`src/rtl/sequenciador_contexto.sv`:
```
// Context save/restore sequencer: moves the whole 32-word register bank to
// or from a data-memory frame one word per clock, holding the CPU while busy.
module sequenciador_contexto #(
  parameter int NREG   = 32,
  parameter int ADDR_W = 32
) (
  input  logic              clk,
  input  logic              reset,
  input  logic              inicio,
  input  logic              modo,
  input  logic [ADDR_W-1:0] base,
  output logic              ocupado,
  output logic              fim,
  output logic [4:0]        reg_rd_idx,
  input  logic [31:0]       reg_rd_dados,
  output logic              reg_wr_en,
  output logic [4:0]        reg_wr_idx,
  output logic [31:0]       reg_wr_dados,
  output logic [ADDR_W-1:0] mem_addr,
  output logic              mem_wr_en,
  output logic [31:0]       mem_wr_dados,
  input  logic [31:0]       mem_rd_dados
);

  typedef enum logic [1:0] {
    OCIOSO,
    SALVA,
    RESTAURA,
    FIM
  } state_t;

  localparam logic [5:0] K_LAST = 6'(NREG - 1);

  state_t            state, state_nxt;
  logic [5:0]        k, k_nxt;
  logic [ADDR_W-1:0] base_q, base_nxt;

  // State register, word counter and latched frame base.
  // NOTE: sequential state uses non-blocking assignments so every flop
  // samples the pre-edge values, independent of statement order.
  always_ff @(posedge clk or negedge reset) begin
    if (!reset) begin
      state  <= OCIOSO;
      k      <= '0;
      base_q <= '0;
    end else begin
      state  <= state_nxt;
      k      <= k_nxt;
      base_q <= base_nxt;
    end
  end

  // Next-state logic; the direction (modo) is captured by the state chosen
  // at the start edge, so later changes on modo/base cannot leak in.
  // NOTE: every variable gets a default first so no path leaves one
  // unassigned, which would otherwise infer a latch.
  always_comb begin
    state_nxt = state;
    k_nxt     = k;
    base_nxt  = base_q;
    unique case (state)
      OCIOSO: begin
        if (inicio) begin
          base_nxt  = base;
          k_nxt     = '0;
          state_nxt = modo ? RESTAURA : SALVA;
        end
      end
      SALVA, RESTAURA: begin
        if (k == K_LAST) state_nxt = FIM;
        else             k_nxt     = k + 6'd1;
      end
      FIM:     state_nxt = OCIOSO;
      default: state_nxt = OCIOSO;
    endcase
  end

  // Port drive per state; everything is zero outside the active states.
  // Restore runs a two-stage pipeline: cycle k issues the read of word k+1,
  // whose data arrives one cycle later and is written to register k+1.
  always_comb begin
    ocupado      = 1'b0;
    fim          = 1'b0;
    reg_rd_idx   = '0;
    reg_wr_en    = 1'b0;
    reg_wr_idx   = '0;
    reg_wr_dados = '0;
    mem_addr     = '0;
    mem_wr_en    = 1'b0;
    mem_wr_dados = '0;
    unique case (state)
      SALVA: begin
        ocupado      = 1'b1;
        reg_rd_idx   = k[4:0];
        mem_addr     = base_q + ADDR_W'(k);
        mem_wr_en    = 1'b1;
        mem_wr_dados = reg_rd_dados;
      end
      RESTAURA: begin
        ocupado = 1'b1;
        if (k != K_LAST) mem_addr = base_q + ADDR_W'(k) + ADDR_W'(1);
        // r0 is never loaded: word 0 of the frame is not read back.
        if (k != 6'd0) begin
          reg_wr_en    = 1'b1;
          reg_wr_idx   = k[4:0];
          reg_wr_dados = mem_rd_dados;
        end
      end
      FIM: begin
        ocupado = 1'b1;
        fim     = 1'b1;
      end
      default: ;
    endcase
  end

endmodule

```
`config.mk`:
```
export PLATFORM = ihp-sg13g2
export DESIGN_NAME = sequenciador_contexto
export DESIGN_NICKNAME = d
export VERILOG_FILES = /design/src/rtl/sequenciador_contexto.sv
export SDC_FILE = /design/constraint.sdc
export NUM_CORES = 1
export LEC_CHECK = 0
export BUFFER_PORTS_ARGS = -buffer_cell sg13g2_buf_2
export CAP_MARGIN = 40
export CORE_MARGIN = 30
export CORE_UTILIZATION = 43
export DETAILED_ROUTE_END_ITERATION = 10
export PLACE_DENSITY = 0.73
export SYNTH_ARGS = -nofsm -noshare
export SYNTH_HDL_FRONTEND = slang
export SYNTH_SLANG_ARGS = --single-unit
export TNS_END_PERCENT = 20
```
`constraint.sdc`:
```
create_clock -name clk -period 2.7 [get_ports clk]
set_clock_uncertainty 0.15 [all_clocks]
set_input_delay 0 -clock clk [delete_from_list [all_inputs] [get_ports clk]]
set_output_delay 0 -clock clk [all_outputs]
set_load 0.005 [all_outputs]
```
==> results of run 1 <==
-- registers in the layout (all words and copies together) (netlist names) --
register	count
state	2
base_q	32
k	6
-- cells by family (layout without fill, tap and decap cells) --
kind of cell	count (synthesis)	after routing	share of synthesized area
compound gates	111	111	0.1628
xor+xnor	18	18	0.03624
buf+inv	72	334	0.08380
flops	40	40	0.2718
mux	41	41	0.1034
simple gates	271	271	0.3420
-- metrics by stage --
step	setup WS, ps	total power, mW	hold WS [ps]
floorplan	791.8	2.880	-91.70
global placement	453.9	3.669	41.25
detailed placement	296.4	3.738	40.57
CTS	31.38	4.041	41.63
global route	-27.25	4.349	46.24
finish	159.1	4.046	39.36
-- power by group through the flow --
stage	clock network (mW)	logic [mW]	registers (mW)
after global placement	0	2.25	1.42
after CTS	0.264	2.36	1.42
after floorplan	0	1.56	1.32
after detailed placement	0	2.31	1.43
after global routing	0.283	2.61	1.45
final	0.256	2.37	1.42
-- layer usage --
layer	global-route usage	vias to the layer above
Metal1	-	2478
Metal2	0.2327	2246
Metal3	0.1194	184
Metal4	0	4
Metal5	0	-
-- cells in the final DEF (no fill, tap or decap), types with 19 or more instances in the layout --
| cell type | n |
|---|---|
| nor2_1 | 42 |
| a21oi_1 | 33 |
| nand4_1 | 19 |
| dlygate4sd3_1 | 36 |
| and2_1 | 91 |
| buf_1 | 52 |
| o21ai_1 | 38 |
| dfrbpq_1 | 40 |
| buf_2 | 212 |
| mux2_1 | 40 |
| inv_1 | 25 |
| a221oi_1 | 20 |
| nand2_1 | 42 |
-- layout make-up --
cell class | instances | share of cell area
clock buffer | 9 | 0.01337
inverter | 25 | 0.01392
multi-input combinational | 441 | 0.4766
sequential | 40 | 0.2005
timing repair buffer | 300 | 0.2956
-- final timing paths --
kind,start,endpoint,slack [ps],cells past startpoint
worst max register to register,state[0]$_DFFE_PN0P_,base_q[14]$_DFFE_PN0P_,1050,5
worst min-delay path,reg_rd_dados[25],mem_wr_dados[25],40,3
min in group asynchronous,reset,base_q[31]$_DFFE_PN0P_,210,2
max in group asynchronous,reset,k[0]$_DFFE_PN0P_,1430,5
worst min register to register,base_q[31]$_DFFE_PN0P_,base_q[31]$_DFFE_PN0P_,180,1
worst max-delay path,base_q[0]$_DFFE_PN0P_,mem_addr[21],160,10
-- critical path: stages (launching register included) --
cell and delay (ps):
dfrbpq_1 250, a22oi_1 110, o21ai_1 300, nand4_1 170
nand4_1 150, nand4_1 250, a21oi_1 270, nand4_1 240
o21ai_1 200, a221oi_1 120, buf_2 110
-- timing repair --
item | in CTS | in global routing
endpoints found under the hold margin | 41 | 0
setup buffers | 0 | 12
hold buffers | 36 | 0
resized for setup | 0 | 2
setup endpoints to repair | 0 | 21
==> results.cfg, run 1 <==
[clocking]
cts_max_level = 3
cts-root-buf = buf_4
clk_latency_ps = 220
cts_buffers = 9
cts_tree = done
cts.clk_slew.worst_paths_ps = 40
cts_buffer_depth = 2
clkSinkCount = 40

[power]
peakVddDrop_uv = 5148
seqPwrFrac = 0.351
power_switching_mw = 1.616
internal_power_mw = 2.430
clockPowerShare = 0.063
pwr-share-comb = 0.586
sw_frac_of_total = 0.3993
p_per_area_mw_per_mm2 = 414.1
p_leak_nw = 480.2

[sta]
relSlewSlack = 0.8250
setup_tns_ps = 0
rsz0062_at_grt = true
fin_crit_ps = 2541
tightest_slew_ps = 438.7
hold_violations = 0
max_freq_ghz = 0.3936
slew_violations = 0
finalSetupViolCount = 0
drv_fanout = 0
fin_crit_sh = 0.9411

[yosys]
synth_top_flop_cell = dfrbpq_1
synth_cells = 553
avgSynthCellArea_sq_um = 13.04
yosysTopAreaCellShare = 0.2718
synth_top_cell_by_area = dfrbpq_1
yosysSeqAreaShare = 0.2718
synthTopCellsByCount = and2_1 (91), nand2_1 (42), nor2_1 (42), dfrbpq_1 (40), mux2_1 (40)
synth_seq_cells = 40
synth_area_sq_mm = 0.007210
synth_area_leaders = dfrbpq_1 (27%), and2_1 (11%), mux2_1 (10%)
yosys_warnings = 1
syn_nets = 653
synth.distinct_cells = 34
synth.most_common_cell = and2_1

[detailed_routing]
first_pass_iters = 4
via_per_inst = 6.027
drc = 0
highest_layer = Metal5
routedWlPerCell_microns = 29.19
totalWireLength_microns = 23790
wl_metal3_microns = 9201
dr.first_iter.drc_count = 233
wl_metal2_microns = 13600
vias = 4912
drtAntennaViolNets = 0
wl_metal4_microns = 978

[placement]
routabilityCongestion = 0.5674
numPlacedInstances = 758
dp_hpwl_microns = 20210
placed_area_sq_mm = 0.008952
place.port_buffers = 209

[grt]
antenna_found_initial = 0
grt_pass1_vias = 4742
grt_pass1_wl_microns = 34140
grt-ovfl-total = 0
grt_max_degree = 9
grt_usage = 0.08482

[layout]
multi_input_area_sq_mm = 0.004658
final_core_util = 0.5889
regArea_sq_mm = 0.001960
final.fill_count = 978
fin_nets = 917
final_cells = 815
drive_above_1_share = 0.2785
num_antenna_cells = 0
final_cell_area_sq_mm = 0.009772
area_growth_pct = 35.53

[worst_setup_path]
worstPathArrival_ps = 2390
worstPathMaxFanout = 7
critical_path_class = reg2out
cp.required_ps = 2550
endpoint_kind = output port
start_kind = flip-flop

[die]
dieArea_sq_mm = 0.03591
die_height_microns = 189.5
initial_utilization = 0.4345
pin_count = 210
row_count = 34
tap_cells = 0
coreArea_sq_mm = 0.01659
die_w_microns = 189.5

[worst_hold_path]
hold_path_class = in2out

[run_status]
status = complete, no violations

[flow_run]
maxCapViolCount = 0
No activity file was read; power rests on OpenSTA's default activity.
==> run 2, diff against run 1 <==
--- a/config.mk
+++ b/config.mk
@@ -7,10 +7,12 @@
 export LEC_CHECK = 0
 export BUFFER_PORTS_ARGS = -buffer_cell sg13g2_buf_2
 export CAP_MARGIN = 40
+export CELL_PAD_IN_SITES_DETAIL_PLACEMENT = 1
+export CELL_PAD_IN_SITES_GLOBAL_PLACEMENT = 1
 export CORE_MARGIN = 30
-export CORE_UTILIZATION = 43
+export CORE_UTILIZATION = 36
 export DETAILED_ROUTE_END_ITERATION = 10
-export PLACE_DENSITY = 0.73
+export PLACE_DENSITY_LB_ADDON = 0.1
 export SYNTH_ARGS = -nofsm -noshare
 export SYNTH_HDL_FRONTEND = slang
 export SYNTH_SLANG_ARGS = --single-unit
==> run 2 against run 1 <==
Compared with the run above: sequential power is essentially flat; maximum frequency is essentially flat; setup slack worse by 2.2 ps; routed wire length grew 10%; largest cell class unchanged; clock-buffer cell count unchanged; power rose by 4.8%; combinational power hardly changed; first-iteration DRC count is 17% lower; critical path depth up 1; die area rose by 13%; largest power group unchanged; clock power rose by 58%.
==> results.cfg, run 2 (synthesized netlist as in run 1, its figures left out) <==
[grt]
grt_usage = 0.08512
antenna_found_initial = 0
grt_max_degree = 9
grt_pass1_wl_microns = 37920
grt_pass1_vias = 4983
grt-ovfl-total = 0

[clocking]
cts-root-buf = buf_8
cts.clk_slew.worst_paths_ps = 30
clk_latency_ps = 170
cts_tree = done
cts_buffer_depth = 2
clkSinkCount = 40
cts_max_level = 3
cts_buffers = 9

[run_status]
status = complete, no violations

[worst_setup_path]
worstPathMaxFanout = 7
start_kind = flip-flop
crit_family = simple AND/OR/NAND/NOR gates
critical_path_class = reg2out
crit_buf_inv = 2
endpoint_kind = output port
cpMaxStageDelayCell = o21ai_1
cp_cell_sequence = a22oi_1 -> o21ai_1 -> nand4_1 -> and4_2 -> buf_1 -> or4_1 -> a21oi_1 -> nand4_1 -> a221oi_1 -> a21oi_1 -> buf_2
worstPathArrival_ps = 2390
cp.required_ps = 2550
cpPeakStageDelay_ps = 290

[layout]
final_cells = 813
final.fill_count = 1489
regArea_sq_mm = 0.001960
largest_reg_flops = 32
drive_above_1_share = 0.2792
final_core_util = 0.4983
area_growth_pct = 36.41
multi_input_area_sq_mm = 0.004656
final_cell_mix = buf_2 (211), and2_1 (91), buf_1 (51)
largestRegisters = base_q (32), k (6), state (2)
final_common_cell = buf_2
num_antenna_cells = 0
regMostFlops = base_q
fin_nets = 915

[detailed_routing]
via_per_inst = 5.859
drc = 0
drtAntennaViolNets = 0
routedWlPerCell_microns = 32.28
vias = 4763
first_pass_iters = 4
dr.first_iter.drc_count = 194
totalWireLength_microns = 26250

[sta]
rsz0062_at_grt = true
max_freq_ghz = 0.3932
hold_violations = 0
relSlewSlack = 0.7972
fin_crit_ps = 2543
drv_fanout = 0
slew_violations = 0
fin_crit_sh = 0.9419
finalSetupViolCount = 0
tightest_slew_ps = 508.6
worst_hold_slack_ps = 41.24
setup_tns_ps = 0

[die]
initial_utilization = 0.3653
tap_cells = 0
coreArea_sq_mm = 0.01974
die_w_microns = 201.5
pin_count = 210
dieArea_sq_mm = 0.04061
row_count = 37
die_height_microns = 201.5

[power]
p_leak_nw = 600.6
p_per_area_mw_per_mm2 = 431.0
peakVddDrop_uv = 8006

[flow_run]
maxCapViolCount = 0

[worst_hold_path]
hold_path_class = in2out

[placement]
routabilityCongestion = 0.6485
place.port_buffers = 209
dp_hpwl_microns = 22170
numPlacedInstances = 760
[run 2: area by class of cell]
type	count	share of cell area
multi-input combinational	441	0.4733
sequential	40	0.1992
inverter	25	0.01384
clock buffer	9	0.02158
timing repair buffer	298	0.2920
[run 2: timing repair]
item | 4_1_cts | 5_1_grt
setup buffers | 0 | 8
hold endpoints to repair | 40 | 0
setup endpoints to repair | 0 | 20
resized for setup | 0 | 2
hold buffers | 36 | 0
[run 2: worst paths after layout]
check	depth (start not counted)	startpoint	endpoint	slack [ps]
max in group asynchronous	5	reset	base_q[29]$_DFFE_PN0P_	1370
setup reg to reg	9	k[3]$_DFFE_PN0P_	k[3]$_DFFE_PN0P_	1010
min in group asynchronous	2	reset	base_q[8]$_DFFE_PN0P_	240
hold / removal	3	reg_rd_dados[14]	mem_wr_dados[14]	40
hold reg to reg	1	base_q[31]$_DFFE_PN0P_	base_q[31]$_DFFE_PN0P_	170
setup / recovery	11	base_q[0]$_DFFE_PN0P_	mem_addr[29]	160
[run 2: power by group]
group          switching [mW]  internal (mW)
sequential              0.235           1.20
clock                   0.159          0.245
combinational            1.30           1.10
total                    1.69           2.55
[run 2: worst reg2reg max path, delay by kind of cell (launching register included)]
family                    cells  stage delay [ps]
AOI/OAI and AO/OA             1               90
xor gates and xnor gates      1               90
buffers and inverters         1              190
DFF                           1              260
and+or+nand+nor               6              810
[run 2: per-layer routing]
metal | global-route usage | wire, microns | share of wire
Metal2 | 0.2123 | 14070 | 0.54
Metal3 | 0.1360 | 11710 | 0.45
Metal4 | 0.0005551 | 461 | 0.018
Metal5 | 0 | 0 | 0
[run 2: per-stage QoR]
step	setup WS, ps	power (mW)	instance area, sq um
final	156.8	4.239	9836
after global routing	-45.58	4.586	9836
after CTS	54.83	4.272	9765
after detailed placement	281.1	3.818	8965
after global placement	412.5	3.749	8965
after floorplan	791.8	2.880	7210
==> run 3, diff against run 2 <==
--- a/config.mk
+++ b/config.mk
@@ -12,7 +12,7 @@
 export CORE_MARGIN = 30
 export CORE_UTILIZATION = 36
 export DETAILED_ROUTE_END_ITERATION = 10
-export PLACE_DENSITY_LB_ADDON = 0.1
+export PLACE_DENSITY_LB_ADDON = 0.25
 export SYNTH_ARGS = -nofsm -noshare
 export SYNTH_HDL_FRONTEND = slang
 export SYNTH_SLANG_ARGS = --single-unit
==> constraint.sdc (replaced) <==
create_clock -name clk -period 2.7 [get_ports clk]
set_clock_uncertainty 0.15 [all_clocks]
set_input_delay 0 -clock clk [delete_from_list [all_inputs] [get_ports clk]]
set_output_delay 0 -clock clk [all_outputs]
set_load 0.1 [all_outputs]
==> run 3 against run 2 <==
Compared with the run above: combinational power up 94%; hold slack better by 120 ps; via count is 4.4% higher; power grew 55%; global-route usage up 0.22 points; sequential power hardly changed; final area is 2.3% higher; critical path depth fell by 1; first-iteration DRC count grew 37%; clock-buffer cell count grew 7.
==> results.cfg, run 3 (synthesized netlist as in run 1, its figures left out) <==
[clocking]
cts_buffer_depth = 2
clk_latency_ps = 180
clkSinkCount = 40
cts_max_level = 3
cts.clk_slew.worst_paths_ps = 30
cts_buffers = 9
cts-root-buf = buf_8
cts_tree = done

[sta]
rsz0062_at_grt = false
fin_crit_ps = 2527
hold_violations = 0
slew_violations = 0
drv_fanout = 0
setup_tns_ps = 0
tightest_slew_ps = 436.3
fin_crit_sh = 0.9358
relSlewSlack = 0.8260
max_freq_ghz = 0.3958
finalSetupViolCount = 0

[layout]
regArea_sq_mm = 0.001963
final.fill_count = 1460
final_cell_mix = buf_2 (212), and2_1 (91), buf_1 (68)
area_growth_pct = 39.61
num_antenna_cells = 0
largestRegisters = base_q (32), k (6), state (2)
drive_above_1_share = 0.2818
fin_nets = 929
regMostFlops = base_q
final_cell_area_sq_mm = 0.01007
final_common_cell = buf_2
multi_input_area_sq_mm = 0.004667
largest_reg_flops = 32

[die]
tap_cells = 0
coreArea_sq_mm = 0.01974
die_height_microns = 201.5
row_count = 37
pin_count = 210
initial_utilization = 0.3653
die_w_microns = 201.5
dieArea_sq_mm = 0.04061

[power]
pwr-share-comb = 0.712
internal_power_mw = 2.691
p_leak_nw = 589.7
peakVddDrop_uv = 9824
clockPowerShare = 0.069
power_switching_mw = 3.859
p_per_area_mw_per_mm2 = 650.7
sw_frac_of_total = 0.5891
seqPwrFrac = 0.219

[detailed_routing]
dr.first_iter.drc_count = 266
wl_metal2_microns = 14940
drtAntennaViolNets = 0
routedWlPerCell_microns = 32.63
vias = 4972
first_pass_iters = 4
wl_metal3_microns = 11460
wl_metal4_microns = 812
via_per_inst = 5.962
drc = 0
totalWireLength_microns = 27210

[worst_setup_path]
critical_path_class = reg2out
cp.required_ps = 2550
worstPathMaxFanout = 8
endpoint_kind = output port
cpPeakStageDelay_ps = 310
start_kind = flip-flop
cp_cell_sequence = xnor2_1 -> nor3_1 -> a21o_1 -> nand4_1 -> a221oi_1 -> buf_2 -> and3_2 -> nand3_1 -> a221oi_1 -> buf_16
crit_top_cell = a221oi_1
cpMaxStageDelayCell = a221oi_1
worstPathArrival_ps = 2380

[placement]
placed_area_sq_mm = 0.009014
routabilityCongestion = 0.6328
dp_hpwl_microns = 22370
place.port_buffers = 209

[run_status]
status = complete, no violations

[grt]
antenna_found_initial = 0
grt-ovfl-total = 0
grt_max_degree = 9
grt_usage = 0.08731
grt_pass1_vias = 5109
grt_pass1_wl_microns = 38870

[flow_run]
maxCapViolCount = 0

[worst_hold_path]
hold_path_class = in2out
## run 3: layer usage
| layer | track usage | share of wire | vias to the layer above |
|---|---|---|---|
| Metal1 | - | - | 2514 |
| Metal2 | 0.2286 | 0.55 | 2332 |
| Metal3 | 0.1303 | 0.42 | 126 |
| Metal4 | 0.001554 | 0.030 | 0 |
| Metal5 | 0 | 0 | - |
## run 3: cell type report
cell class              instances  share of cell area
inverters                      25             0.01352
multi-input cells             441              0.4636
clock buffers                  16             0.02614
flip-flops and latches         40              0.1950
repair buffers                312              0.3017
## run 3: worst paths after layout
check                                       startpoint                     end  slack (ps)  cells after the start
worst max-delay path                  k[3]$_DFFE_PN0P_            mem_addr[26]         170                     10
worst min-delay path                  reg_rd_dados[30]        mem_wr_dados[30]         160                      3
worst max register to register    state[1]$_DFFE_PN0P_  base_q[19]$_DFFE_PN0P_        1010                      6
worst min register to register  base_q[31]$_DFFE_PN0P_  base_q[31]$_DFFE_PN0P_         180                      1
max in group asynchronous                        reset        k[2]$_DFFE_PN0P_        1440                      5
min in group asynchronous                        reset  base_q[21]$_DFFE_PN0P_         220                      2
## run 3: what timing repair did
action,in CTS,in global routing
gates resized for setup,1,7
pin swaps,1,12
endpoints found under the setup margin,7,23
endpoints found under the hold margin,39,0
setup buffers,3,18
hold buffers,36,0
## run 3: worst max-delay path: cells and delay by family, from the launching register on
family                    cells  cell delay (ps)
buffers and inverters         2              330
AOI/OAI and AO/OA             3              720
and+or+nand+nor               4              720
xor gates and xnor gates      1              170
DFF                           1              260
## run 3: power by group through the flow
stage | clock network, mW | logic (mW) | registers [mW]
4_1_cts | 0.461 | 4.61 | 1.44
3_5_place_dp | 0 | 4.54 | 1.44
5_1_grt | 0.485 | 4.91 | 1.47
3_3_place_gp | 0 | 4.48 | 1.43
2_1_floorplan | 0 | 3.68 | 1.32
6_report | 0.451 | 4.66 | 1.44
## run 3: per-stage QoR
stage	setup WS (ps)	hold WS, ps	util	instances	power, mW
after detailed placement	136.1	41.50	0.4567	761	5.989
after CTS	28.25	159.0	0.5012	816	6.514
after floorplan	5.763	-66.36	-	553	4.995
after global routing	0.1039	163.9	0.5100	834	6.870
final	173.2	156.4	0.5100	834	6.550
after global placement	308.1	39.35	0.4567	761	5.906
